<file path="config.mk">
export PLATFORM = asap7
export DESIGN_NAME = inv_tester
export DESIGN_NICKNAME = d
export VERILOG_FILES = /design/src/rtl/inv_tester.sv
export SDC_FILE = /design/constraint.sdc
export NUM_CORES = 1
export LEC_CHECK = 0
export ABC_AREA = 0
export ABC_CLOCK_PERIOD_IN_PS = 280
export BUFFER_PORTS_ARGS = -buffer_cell BUFx2_ASAP7_75t_R
export CAP_MARGIN = 5
export CORE_ASPECT_RATIO = 1.2
export CORE_MARGIN = 1.2
export CORE_UTILIZATION = 27
export CORNER = BC
export CTS_CLUSTER_SIZE = 25
export DETAILED_ROUTE_END_ITERATION = 16
export GPL_ROUTABILITY_DRIVEN = 0
export GPL_TIMING_DRIVEN = 1
export PLACE_DENSITY_LB_ADDON = 0.08
export SLEW_MARGIN = 5
export SYNTH_ARGS = -nofsm -noshare
export SYNTH_HDL_FRONTEND = slang
export SYNTH_SLANG_ARGS = --single-unit
export TNS_END_PERCENT = 20
</file>
<file path="constraint.sdc">
# times in ps, capacitances in fF
create_clock -name clk -period 280 [get_ports clk]
set_input_delay 0 -clock clk [delete_from_list [all_inputs] [get_ports clk]]
set_output_delay 0 -clock clk [all_outputs]
set_load 2 [all_outputs]
</file>
<file path="src/rtl/inv_tester.sv">
// Sweeps every WIDTH-bit vector into an external inverter and checks dut_y == ~dut_a.
// Each vector is held for SETTLE cycles and then checked for one cycle.
module inv_tester #(
  parameter int WIDTH  = 4,
  parameter int SETTLE = 2
) (
  input  logic             clk,
  input  logic             rst,
  input  logic             start,
  output logic [WIDTH-1:0] dut_a,
  input  logic [WIDTH-1:0] dut_y,
  output logic             busy,
  output logic             done,
  output logic             pass,
  output logic [7:0]       fail_count,
  output logic [WIDTH-1:0] first_fail_vec,
  output logic [WIDTH-1:0] first_fail_got,
  output logic [1:0]       state_dbg
);

  // start is a level sampled only in IDLE/DONE; there is no ready handshake, and
  // a start seen in SETTLE or CHECK is dropped, not queued.
  typedef enum logic [1:0] {S_IDLE, S_SETTLE, S_CHECK, S_DONE} state_t;

  localparam logic [3:0] WAIT_LAST = 4'(SETTLE - 1);

  state_t     state;
  logic [3:0] wait_cnt;
  logic       mismatch;

  assign mismatch  = (dut_y != ~dut_a);
  assign state_dbg = state;

  always_ff @(posedge clk or posedge rst) begin
    if (rst) begin
      state          <= S_IDLE;
      dut_a          <= '0;
      wait_cnt       <= '0;
      busy           <= 1'b0;
      done           <= 1'b0;
      pass           <= 1'b0;
      fail_count     <= '0;
      first_fail_vec <= '0;
      first_fail_got <= '0;
    end else begin
      case (state)
        S_IDLE, S_DONE: begin
          if (start) begin
            state          <= S_SETTLE;
            dut_a          <= '0;
            wait_cnt       <= '0;
            busy           <= 1'b1;
            done           <= 1'b0;
            pass           <= 1'b0;
            fail_count     <= '0;
            first_fail_vec <= '0;
            first_fail_got <= '0;
          end
        end
        S_SETTLE: begin
          wait_cnt <= wait_cnt + 4'd1;
          if (wait_cnt == WAIT_LAST) state <= S_CHECK;
        end
        S_CHECK: begin
          if (mismatch) begin
            if (fail_count != 8'hFF) fail_count <= fail_count + 8'd1;
            // fail_count saturates and never wraps, so zero means no earlier mismatch
            if (fail_count == 8'd0) begin
              first_fail_vec <= dut_a;
              first_fail_got <= dut_y;
            end
          end
          if (dut_a == {WIDTH{1'b1}}) begin
            state <= S_DONE;
            busy  <= 1'b0;
            done  <= 1'b1;
            pass  <= (fail_count == 8'd0) && !mismatch;
          end else begin
            state    <= S_SETTLE;
            dut_a    <= dut_a + WIDTH'(1);
            wait_cnt <= '0;
          end
        end
        default: state <= S_IDLE;
      endcase
    end
  end

endmodule

</file>
==> results of run 1 <==
[routing by layer]
metal | up-vias | track usage (%) | wire (um) | part of all wire, %
M6 | 0 | 0 | 0 | 0
M3 | 57 | 9.55 | 263 | 52
M1 | 688 | - | - | -
M5 | 0 | 1.33 | 14 | 2.8
M4 | 23 | 1.69 | 25 | 4.9
M2 | 989 | 9.16 | 203 | 40
M7 | - | 0 | 0 | 0
[per-stage QoR]
step / cell area, um2 / hold slack (ps) / cells / setup slack [ps] / total power, W
floorplan: 26.0 / 1.98 / 200 / 64.1 / 0.000616
global placement: 30.2 / 17.2 / 304 / 51.3 / 0.000696
detailed placement: 30.2 / 17.4 / 304 / 50.0 / 0.000696
CTS: 31.4 / 0.948 / 320 / 48.3 / 0.000796
global route: 31.5 / 0.261 / 321 / 42.6 / 0.000823
finish: 31.5 / 2.09 / 321 / 47.1 / 0.000785
[final timing paths]
| kind | endpoint | slack (ps) |
|---|---|---|
| max | fail_count[1] | 47 |
| min | first_fail_got[3] | 2 |
| max reg2reg | fail_count[1] | 47 |
| min reg2reg | first_fail_got[2] | 39 |
| max in group asynchronous | first_fail_got[3] | 242 |
| min in group asynchronous | busy | 11 |
[power groups by stage]
stage	Clock, W	Sequential [W]	Combinational, W
5_1_grt	0.000106	0.000259	0.000458
4_1_cts	0.000101	0.000255	0.000440
3_3_place_gp	0	0.000260	0.000437
3_5_place_dp	0	0.000260	0.000436
2_1_floorplan	0	0.000247	0.000368
6_report	0.0000966	0.000254	0.000434
[Yosys cell counts (all sizes together)]
cell and count:
AND2 8, AND3 7, AND4 3, AND5 1, AO21 4, AO221 1
AO32 1, AOI21 19, AOI22 2, BUF 6, DFFASRHQN 29, INV 30
MAJ 2, NAND2 9, NAND3 1, NOR2 7, OA21 3, OA211 4
OAI21 4, OAI22 5, OR2 3, OR3 10, OR4 1, OR5 2
TIEHI 1, XNOR2 9
[sequential cells by signal (all words and copies together), names as in the netlist]
name,cells
fail_count,8
dut_a,4
first_fail_got,4
first_fail_vec,4
wait_cnt,4
state_dbg,2
busy,1
done,1
pass,1
[kinds of logic after synthesis]
| logic type | Yosys count |
|---|---|
| AO/OA/AOI/OAI | 43 |
| XOR/XNOR | 9 |
| adder cells (fa/ha/maj) | 2 |
| buffers and inverters | 36 |
| flip-flops | 29 |
| other | 1 |
| AND/OR/NAND/NOR | 52 |
[layout by cell type (no fill, tap or decap), types with 2 or more instances in the layout]
cell                      n
NAND2x1_ASAP7_75t_R       9
INVx2_ASAP7_75t_R         2
NOR2x1_ASAP7_75t_R        7
OAI22x1_ASAP7_75t_R       5
TIEHIx1_ASAP7_75t_R      29
XNOR2x2_ASAP7_75t_R       9
OR5x1_ASAP7_75t_R         2
AND4x1_ASAP7_75t_R        2
OA211x2_ASAP7_75t_R       4
BUFx3_ASAP7_75t_R         3
OR3x1_ASAP7_75t_R         7
AOI22x1_ASAP7_75t_R       2
OAI21x1_ASAP7_75t_R       4
DFFASRHQNx1_ASAP7_75t_R  29
AND2x2_ASAP7_75t_R        8
OR2x2_ASAP7_75t_R         2
INVx1_ASAP7_75t_R        28
AO21x1_ASAP7_75t_R        4
OR3x2_ASAP7_75t_R         2
MAJx2_ASAP7_75t_R         2
AND3x1_ASAP7_75t_R        7
BUFx2_ASAP7_75t_R        47
AOI21x1_ASAP7_75t_R      19
OA21x2_ASAP7_75t_R        3
[tightest hold or removal path, delay by kind of cell]
kind | cells | cell delay, ps
AO/OA/AOI/OAI | 2 | 13
buffers and inverters | 3 | 37
[cell type report]
type	instances	area [um2]
tie	29	1.27
timing repair buffer	44	3.25
inverter	30	1.34
fill	501	57.7
sequential	29	11.0
clock buffer	7	0.612
multi-input combinational	106	11.8
tap	76	2.22
[what timing repair did]
action,4_1_cts,5_1_grt
setup endpoints to repair,0,0
hold buffers,9,1
endpoints found under the hold margin,5,1
resized for setup,0,0
==> results, run 1 <==
- The internal portion of the total power is ~0.00044 W.
- The floorplan step set the die height to 12.9 um.
- At the worst endpoint, the arrival time is 257 ps.
- The layout net count is 252.
- On the critical path the largest part of the delay comes from simple AND/OR/NAND/NOR gates.
- The adder-cell share of the synthesized area is 1.06%.
- Of the synthesized area, sequential elements account for approximately 44%.
- The flow ran to the end, and the final reports show no timing, DRC or antenna violations.
- The overall die area is 144 um2.
- In this run the tightest slew margin relative to its limit is 41.7%.
- The H-tree depth is 2.
- The estimated wirelength of the detail-placed design is 379 um.
- The kind of capture point of the worst setup path is a flop.
- The largest net degree at the start of global routing is 30.
- No sink is reached through more buffers than the 2 on the longest clock path.
- Walking the worst path, the cells encountered are OR3x2, OR5x1, OR3x2, OA211x2, OAI22x1.
- The number of global-route vias before repair is 1695.
- The post-route netlist has a little over a third of its cells at a drive strength greater than 1.
- The worst-path maximum fanout is 7.
- Once detail routing completed, the nets flagged for antenna violations numbered 0.
- After clock tree synthesis, the clock-pin slew on the worst setup and hold paths is 20 ps.
- The final-report max-slew violation count is 0.
- The via density per instance is about 5.5.
- The beginning of the critical path is fail_count[1].
- The synthesized-area fraction occupied by ao, oa, aoi and oai cells is 20.6%.
- Setup repair after global routing left no endpoint under its margin.
- The number of stages on the worst hold path is 5.
- The cell count after synthesis came out at about 170.
- The hold violation count in the final report is 0.
- Of the post-synthesis cell area, the dominant cell type holds 44.4%.
- The total power density per cell area is 24900 mW/mm2.
- The root buffer cell chosen for the clock tree is BUFx2_ASAP7_75t_R.
- Counting distinct cell types in the post-synthesis netlist gives 33.
- The worst setup path is launched from a flop.
- The origin of the critical flop-to-flop path is fail_count[1].
- For this block, the initial DRC count from the detailed router was 59.
- Dividing the final minimum period by the clock period gives 83.2%.
- TritonCTS built the clock tree.
- Yosys attributes the largest share of cell area to DFFASRHQNx1_ASAP7_75t_R (44%), AOI21x1_ASAP7_75t_R (9.0%), XNOR2x2_ASAP7_75t_R (5.8%), INVx1_ASAP7_75t_R (4.9%), NAND2x1_ASAP7_75t_R (3.2%).
- The number of cells on the worst reg-to-reg path is 5.
- The later pin in the worst-skew pair is clocked with a latency of 36 ps.
- The boundary pin count is 32.
- The switching share of power is 43.7%.
- The initial standard-cell utilization of the core is ~28%.
- In this design, the stage delay of the slowest critical-path cell is just over 60 ps.
- The actual slew at the worst max-slew pin is 186 ps.
- The slowest stage of the critical path is the DFFASRHQNx1_ASAP7_75t_R cell.
- By area, the combinational part of the netlist is dominated by compound AO/OA/AOI/OAI gates.
- The biggest area contributor in the post-synthesis netlist is DFFASRHQNx1_ASAP7_75t_R.
- The clock share of power is 12.3%.
- Global routing used 4.48% of the available tracks across all layers.
- The path class of the lowest-slack min-delay path is input port to flop.
- The worst-case clock skew is 3.29 ps.
- The path length in cells of the critical path is 5.
- The number of maximum-capacitance constraint violations is 0.
- The CTS sink count is 29.
- The total number of vias is 1757.
- Static timing analysis puts the maximum clock frequency at 4290 MHz.
- The register bit total from synthesis is 29.
- Together, buffers and inverters on the worst path number 0.
- Port buffering added 31 buffers.
- From left edge to right edge, the die measures 11.1 um.
- The endpoint required time on the critical path is 304 ps.
- The startpoint-to-endpoint class of the critical path is flop to flop.
- The XOR/XNOR share of the synthesized area is approximately 5.8%.
- Setup violations remaining at the end of the flow were counted as 0.
- The first-pass GRT wire length is 815 um.
- 0 antenna diodes ended up in the layout.
- The number of clock buffers inserted by TritonCTS is 5.
- The logic gate share of total power is 55.3%.
- The worst path in the final design needs a cycle of 233 ps, including I/O delays and setup.
- For this block, the routed nets add up to 507 um of wire.
- Cells fill 35.3% of the core in the end.
- For this run, the number of Yosys warnings is 1.
- The simple-gate area share of the yosys netlist is 20.3%.
- The region available for standard cell placement spans 89.2 um2.
- The origin of the worst min-delay path is dut_y[3].
- Dividing the detail-routed wire length by the instance count gives 1.58 um.
- The switching power of the nets is 0.000343 W.
- The first detailed-routing pass ran for 2 iterations.
- Buffers added to address setup during post-CTS repair amount to 0.
- Across the VDD grid, the largest voltage drop is between 0.004 and 0.005 V.
- The area added between synthesis and finish is 27.3%.
- Row generation in the floorplan step produced 38 rows.
- For this run the aggregate overflow at the end of global routing stands at 0.
- The synthesized area per cell is 0.144 um2.
- The leakage component of the power is 14.7 nW.
- For this run, design rule violations remaining after detail routing come to 0.
- The most common cell type on the critical path is OR3x2_ASAP7_75t_R.
- Summing every instance area after synthesis gives about 25 um2.
- The final sum of negative setup slack is 0 ps.
- The sequential fraction of design power is 32.4%.
(Power assumes the default switching activity.)
==> inputs of run 2 (changes only) <==
- ABC_AREA: 0 -> 1
- ABC_CLOCK_PERIOD_IN_PS: 280 -> 210
- clock period: 280 -> 210 ps (I/O delays scaled with it)
==> run 2 against run 1 <==
- hold slack improved by 0.69 ps
- non-clock buffer count increased by 8
- maximum frequency increased by 18%
- count of clock-buffer cells in the layout increased by 1
- worst setup slack got worse by 35 ps
- clock power increased by 110%
- total power increased by 46%
- synthesized cell count increased by 22%
- via count increased by 9.4%
- synthesized area increased by 15%
==> results, run 2 <==
- The run finished with clean final reports.
- In the layout the commonest cells are BUFx2_ASAP7_75t_R (40), INVx1_ASAP7_75t_R (32), DFFASRHQNx1_ASAP7_75t_R (29), TIEHIx1_ASAP7_75t_R (29), NOR2x1_ASAP7_75t_R (25).
- Traced cell by cell, the critical path runs through NAND2x2, INVx5, OAI21x1, INVx2, OAI21x1, BUFx6f, OAI21x1, NAND2x1.
- The floorplan step set the die height to 13.6 um.
- Across the whole layout, storage elements account for between 10 and 15 um2.
- The H-tree was split into 2 levels.
- The clock passes through at most 2 buffers.
- The insertion delay to the later sink of the worst-skew pair is 41 ps.
- The number of failing setup endpoints in the final timing report is 0.
- Once the clock tree was built, the setup fixing pass inserted 0 buffers.
- IR analysis of the VDD net gives a maximum drop of 0.00662 V.
- The actual slew at the worst max-slew pin is 62.9 ps.
- The top achievable clock speed is 5050 MHz.
- The worst-path maximum fanout is 8.
- Buffers placed on the I/O ports in this run total 31.
- The core utilization of the finished layout is between 30% and 40%.
- The area used by multi-input combinational logic is approximately 15 um2.
- The register with the most flip-flops in the layout has 8 of them.
- The synthesized area per cell is 0.136 um2.
- The largest net degree at the start of global routing is 27.
- Once the floorplan was initialized, standard cells occupied 27.6% of the core.
- The top register by number of flip-flops is fail_count.
- The worst path in the final design needs a cycle of 198 ps, including I/O delays and setup.
- The total number of placement rows is 41.
- The total length of routed wires is 568 um.
- In this run the register-to-register setup slack is 12 ps.
- The die width is 11.8 um.
- The final-report max-slew violation count is 0.
- Data on the critical path is required at its endpoint by 237 ps.
- The sequential fraction of design power is 27.4%.
- The finished layout holds approximately 370 standard cells, fillers aside.
- The clock tree from TritonCTS is built.
- The estimated wirelength of the detail-placed design is around 460 um.
- The tightest min-delay check is of the input port to flop type.
- The XOR/XNOR share of the synthesized area is 6.22%.
- The cell sitting at the root of the clock tree is a BUFx4_ASAP7_75t_R.
- The cts-stage hold buffer count is 9.
- The number of buffers and inverters on the critical path is 3.
- After clock tree synthesis, the clock-pin slew on the worst setup and hold paths is ~15 ps.
- The most common cell type on the critical path is OAI21x1_ASAP7_75t_R.
- The largest family of logic cells by synthesized area is simple AND/OR/NAND/NOR gates.
- The area of the mapped netlist is around 28 um2.
- In the routed layout, each cell is associated on average with a via count of 5.14.
- INVx1_ASAP7_75t_R is the most common cell in the netlist.
- The area growth from synthesis to layout is 29.4%.
- Summing the areas of all compound-gate instances in the mapped netlist gives 16.9% of the synthesized area.
- Adding up every negative setup slack in the final design gives 0 ps.
- In the synthesized netlist the dominant register cell turns out to be DFFASRHQNx1_ASAP7_75t_R.
- Grouping stages by cell kind, the critical path spends the most delay in flip-flops.
- After Yosys synthesis, full adders, half adders and majority gates account for 0% of the synthesized area.
- The top-area cell type share of the netlist area is 38.8%.
- The layout net count is 298.
- Counting every sink on the clock net gives 29.
- The overall power is 0.00114 W.
- The overall track demand over capacity in global routing is 4.58%.
- The switching power of the nets is approximately 0.0005 W.
- The worst-case clock skew is 2.37 ps.
- The dominant cell type by area after synthesis is DFFASRHQNx1_ASAP7_75t_R.
- The total number of vias is 1923.
- Of the available clock period, the critical path in the final layout requires a little over nine tenths.
- In this run the static leakage power is 18.6 nW.
- The startpoint kind of the worst setup timing path is a flop.
- Yosys attributes the largest share of cell area to DFFASRHQNx1_ASAP7_75t_R (39%), OAI21x1_ASAP7_75t_R (7.8%), NOR2x1_ASAP7_75t_R (7.7%), NAND3x1_ASAP7_75t_R (6.8%), NAND2x1_ASAP7_75t_R (5.6%).
- The post-synthesis cell type count is 28.
- The switching share of power is 44.3%.
- The floorplan step defined a core boundary enclosing 103 um2.
- Setup repair after global routing left no endpoint under its margin.
- Including well taps, the total number of placed cells is 357.
- After synthesis, the most frequently instantiated cells are INVx1_ASAP7_75t_R (32), DFFASRHQNx1_ASAP7_75t_R (29), NOR2x1_ASAP7_75t_R (25), OAI21x1_ASAP7_75t_R (19), NAND2x1_ASAP7_75t_R (18).
- The tool flagged a number of max-cap violations equal to 0.
- Once detail routing completed, the nets flagged for antenna violations numbered 0.
- In the synthesized netlist the async set-or-reset flop fraction comes to 100%.
- The total inserted antenna cells is 0.
- The number of global-route vias before repair was 1868.
- The fill cell total of the finished layout is between 500 and 600.
- The library cell contributing the largest single delay on the critical path is DFFASRHQNx1_ASAP7_75t_R.
- The wire length per cell is approximately 1.5 um.
- After the first detailed-routing iteration, the DRC count stood at 10.
- The worst hold slack after final layout is ~2.8 ps.
- Synthesis inferred 29 register bits.
- The logic gate share of total power is 54.7%.
- The number of clock buffers added by TritonCTS is 5.
- Sequential elements use roughly 39% of the synthesized area.
- The global route total overflow is 0.
- The first global-routing pass estimated 912 um of wire.
- The internal power summed over all cells is 0.000638 W.
- The clock network burns 17.9% of the power.
- Synthesis produced a netlist whose cell count is roughly 210.
- Of the cells placed in the final design, the portion with a size suffix greater than 1 is around a third.
- The kind of capture point of the worst setup path is a flop.
- The yosys synthesis warning count is 1.
- Leaving out fill and tap cells, the most frequent cell in the layout is BUFx2_ASAP7_75t_R.
- The total power density per cell area is around 31000 mW/mm2.
- The post-cts sizing count is 0.
- The hold violation count in the final report was 0.
- The data arrival time of the critical path is 225 ps.
- The die covers 160 um2.
- The worst-case headroom to the max-slew limit is 80.3%.
- The simple-gate area share of the yosys netlist is 29.5%.
- The count of TritonRoute iterations in the first routing pass is 3.
- The startpoint-to-endpoint class of the critical path is flop to flop.
- The boundary pin count is 32.
- In this design, the stage delay of the slowest critical-path cell is 57 ps.
- The number of DRC violations after detailed routing is 0.
-- run 2: cell count changes after synthesis, moves of 6 or more --
cell,change
OR3x1_ASAP7_75t_R,-6
AO21x1_ASAP7_75t_R,+6
OAI21x1_ASAP7_75t_R,+15
AOI21x1_ASAP7_75t_R,-9
XNOR2x2_ASAP7_75t_R,-6
XOR2x2_ASAP7_75t_R,+8
NAND3x1_ASAP7_75t_R,+12
NAND2x2_ASAP7_75t_R,+6
NOR2x1_ASAP7_75t_R,+18
NAND2x1_ASAP7_75t_R,+9
-- run 2: per-layer routing --
layer | wire, um | vias up | global-route usage, %
M5 | 22 | 2 | 1.35
M3 | 303 | 57 | 10.3
M7 | 0 | - | 0
M6 | 0 | 0 | 0
M1 | - | 789 | -
M2 | 221 | 1049 | 9.12
M4 | 21 | 26 | 1.36
-- run 2: cells by family after synthesis --
| group | after synthesis |
|---|---|
| compound gates | 43 |
| xor+xnor | 11 |
| other cells | 1 |
| simple gates | 81 |
| flops | 29 |
| buf+inv | 44 |
-- run 2: power by group through the flow --
| stage | Sequential, W | Combinational [W] | Clock (W) |
|---|---|---|---|
| 2_1_floorplan | 0.000313 | 0.000494 | 0 |
| 6_report | 0.000314 | 0.000626 | 0.000205 |
| 3_5_place_dp | 0.000319 | 0.000630 | 0 |
| 3_3_place_gp | 0.000319 | 0.000632 | 0 |
| 4_1_cts | 0.000315 | 0.000635 | 0.000210 |
| 5_1_grt | 0.000319 | 0.000661 | 0.000218 |
-- run 2: through the flow --
stage               cell area (um2)  worst slack, ps
floorplan                      29.6             1.73
global placement               34.9             13.5
detailed placement             34.9             14.3
CTS                            36.7             11.0
global route                   36.7             3.46
finish                         36.7             12.0
-- run 2: tightest hold or removal path, delay by kind of cell --
family	cells	cell delay, ps
simple gates	3	31
buf+inv	2	24
-- run 2: area by class of cell --
class                   count  share of cell area, %
well taps                  82                   6.52
multi-input cells         135                   40.6
flip-flops and latches     29                   30.0
repair buffers             52                   11.3
tie cells                  29                   3.46
inverters                  39                   5.16
clock buffers               8                   2.98
-- run 2: final timing paths --
path / start / to / depth (start not counted)
max: state_dbg[0] / first_fail_got[0] / 8
min in group asynchronous: rst / fail_count[0] / 6
min reg2reg: wait_cnt[3] / wait_cnt[3] / 1
max in group asynchronous: rst / pass / 6
max reg2reg: state_dbg[0] / first_fail_got[0] / 8
min: dut_y[2] / first_fail_got[2] / 5
==> inputs of run 3 (changes only) <==
- ABC_CLOCK_PERIOD_IN_PS: 210 -> 220
- clock period: 210 -> 220 ps (I/O delays scaled with it)
==> run 3 against run 2 <==
- critical path depth increased by 1
- total power decreased by 5.5%
- sequential share of layout area increased by 0.35 points
- worst setup slack improved by 3.9 ps
- critical endpoint is now first_fail_vec[3]
- largest power group unchanged
==> results, run 3 (synthesis gave the netlist of run 2 again) <==
- STA classifies the critical path startpoint as a flop.
- The number of I/O port buffers is 31.
- The boundary pin count is 32.
- The final-report max-slew violation count is 0.
- At the pin with the least slew margin, the transition time is 107 ps.
- The number of maximum-capacitance constraint violations is 0.
- The number of DRC violations after detailed routing is 0.
- The die covers 160 um2.
- The largest net degree at the start of global routing is 18.
- Timing analysis after detailed placement gives a worst setup slack of 18.0 ps.
- The critical path is of the flop to flop type.
- The most common cell after layout, fill and taps aside is BUFx2_ASAP7_75t_R.
- The final layout contains routed wiring with a total length of 581 um.
- The detailed-routed wire length on M4 is 29 um.
- The clock slew at the register clock pins of the worst setup and hold paths is between 15 and 20 ps.
- The register with the most flip-flops in the layout has 8 of them.
- The clock net in this run drives a total of 29 sinks.
- The library cell contributing the largest single delay on the critical path is DFFASRHQNx1_ASAP7_75t_R.
- The H-tree depth is 2.
- The total instance count after detailed placement is between 300 and 400.
- In this run the worst path has a maximum fanout of 14.
- The count of cells in the finished layout, fillers not included, comes to 370.
- The share of layout cells above drive strength 1 is 30.9%.
- The placement-stage cell area is 34.7 um2.
- The first detailed-routing pass took 3 iterations.
- The worst-case headroom to the max-slew limit is 66.6%.
- The routed layout has 1937 vias.
- The library cells used most frequently in the layout, excluding fill and tap cells, are BUFx2_ASAP7_75t_R (39), INVx1_ASAP7_75t_R (32), DFFASRHQNx1_ASAP7_75t_R (29), TIEHIx1_ASAP7_75t_R (29), NOR2x1_ASAP7_75t_R (25).
- For this block, wires on M2 add up to 222 um.
- After routing, the total negative slack on setup checks comes to 0 ps.
- The data arrival time of the critical path is ~230 ps.
- On the final layout, the worst clock skew is approximately 2.8 ps.
- For this design the static power due to leakage is 18.2 nW.
- Walking the worst path, the cells encountered are INVx4, NAND2x2, BUFx6f, NOR2x1, NAND2x1, OAI21x1, BUFx6f, OAI21x1, NAND2x1.
- Once detailed placement completed, the half-perimeter wirelength came to 465 um.
- The clock root buffer is BUFx4_ASAP7_75t_R.
- The hold violation count in the final report came to 0.
- For the worst setup path, the data required time is 247 ps.
- The top register by number of flip-flops is fail_count.
- The die width is 11.8 um.
- The wire length per cell is 1.57 um.
- In the routed layout, each cell is associated on average with a via count of between 5 and 6.
- The path class of the lowest-slack min-delay path is input port to flop.
- Global routing used 4.71% of the available tracks.
- The number of global-route vias before repair is 1901.
- Setup slack closes at approximately 16 ps.
- The core utilization of the finished layout is 35.3%.
- TritonCTS built the clock tree.
- On the worst path, the slowest cell contributes a delay of 52 ps.
- The first-pass GRT wire length is 922 um.
- At the later pin of the worst-skew pair, clock insertion delay measures ~41 ps.
- In this run, the number of DRC markers left after iteration 0 of detailed routing was 11.
- Timing would allow up to 4900 MHz.
- The total power density per cell area is 29800 mW/mm2.
- The flow ran to the end, and the final reports show no timing, DRC or antenna violations.
- The final non-filler cell area is 36.3 um2.
- The floorplan step defined a core boundary enclosing 103 um2.
- The detail route stage leaves a number of antenna-violating nets equal to 0.
- The number of clock buffers inserted by TritonCTS is 5.
- The worst setup path is captured at a flop.
- The wire length on M3 is 304 um.
- The total inserted antenna cells is 0.
- In this run the core area contains just over 40 standard-cell rows.
- The global route total overflow is 0.
- The longest clock path from root to sink contains 2 buffers.
- Setup violations remaining at the end of the flow were counted as 0.
- The final layout contains 294 nets.
- In this run the vertical extent of the chip is 13.6 um.
- The initial standard-cell utilization of the core is 27.6%.
- The worst-case IR drop observed on VDD is between 0.005 and 0.006 V.
- Relative to the synthesized area, the layout overhead comes to 27.9%.
- Setup repair after global routing left no endpoint under its margin.
- The routed design could run at a clock period as short as around 200 ps.
- The share of the clock period used by the worst path is 92.8%.
- The post-CTS setup buffer count is 0.
==> run 3: changes by cell type in the layout (fill, tap and decap cells not counted), sizes merged <==
cell and change:
BUF -4
==> run 3: area by class of cell <==
class | count | area [um2]
timing repair buffer | 48 | 3.76
sequential | 29 | 11.0
tap | 82 | 2.39
inverter | 39 | 1.90
tie | 29 | 1.27
multi-input combinational | 135 | 14.9
clock buffer | 8 | 1.05
fill | 553 | 66.5
==> run 3: per-stage QoR <==
stage / hold slack [ps] / total power (W)
floorplan: 16.8 / 0.000770
global placement: 30.3 / 0.000900
detailed placement: 29.6 / 0.000899
CTS: 2.11 / 0.00110
global route: 3.20 / 0.00113
finish: 3.19 / 0.00108
==> run 3: power by group <==
| part | switching (W) | internal (W) | total [W] | leakage (nW) |
|---|---|---|---|---|
| Clock | 0.0000725 | 0.000121 | 0.000193 | 0.881 |
| Sequential | 0.0000612 | 0.000242 | 0.000303 | 3.09 |
| Combinational | 0.000354 | 0.000232 | 0.000586 | 14.2 |
==> run 3: timing repair <==
action	4_1_cts	5_1_grt
endpoints found under the hold margin	25	0
hold buffers	7	0
resized for setup	0	0
==> run 3: final timing paths <==
check                                  start                 to  slack (ps)  cells past startpoint
worst max-delay path            state_dbg[1]  first_fail_vec[3]          16                      9
worst max register to register  state_dbg[1]  first_fail_vec[3]          16                      9
max in group asynchronous                rst           dut_a[0]         154                      5
worst min-delay path                dut_y[2]  first_fail_got[2]           3                      5
worst min register to register   wait_cnt[3]        wait_cnt[3]          38                      1
min in group asynchronous                rst  first_fail_vec[1]           7                      4
==> run 3: critical path: cells and delay by family, from the launching register on <==
kind                   cells  cell delay (ps)
and+or+nand+nor            4               44
buffers and inverters      3               58
AOI/OAI and AO/OA          2               32
DFF                        1               52
==> run 3: layer usage <==
layer,vias up,global-route usage [%],share of wire [%]
M5,0,1.74,4.3
M4,27,1.63,5.0
M2,1060,9.16,38
M1,781,-,-
M6,0,0,0
M3,69,10.3,52
M7,-,0,0
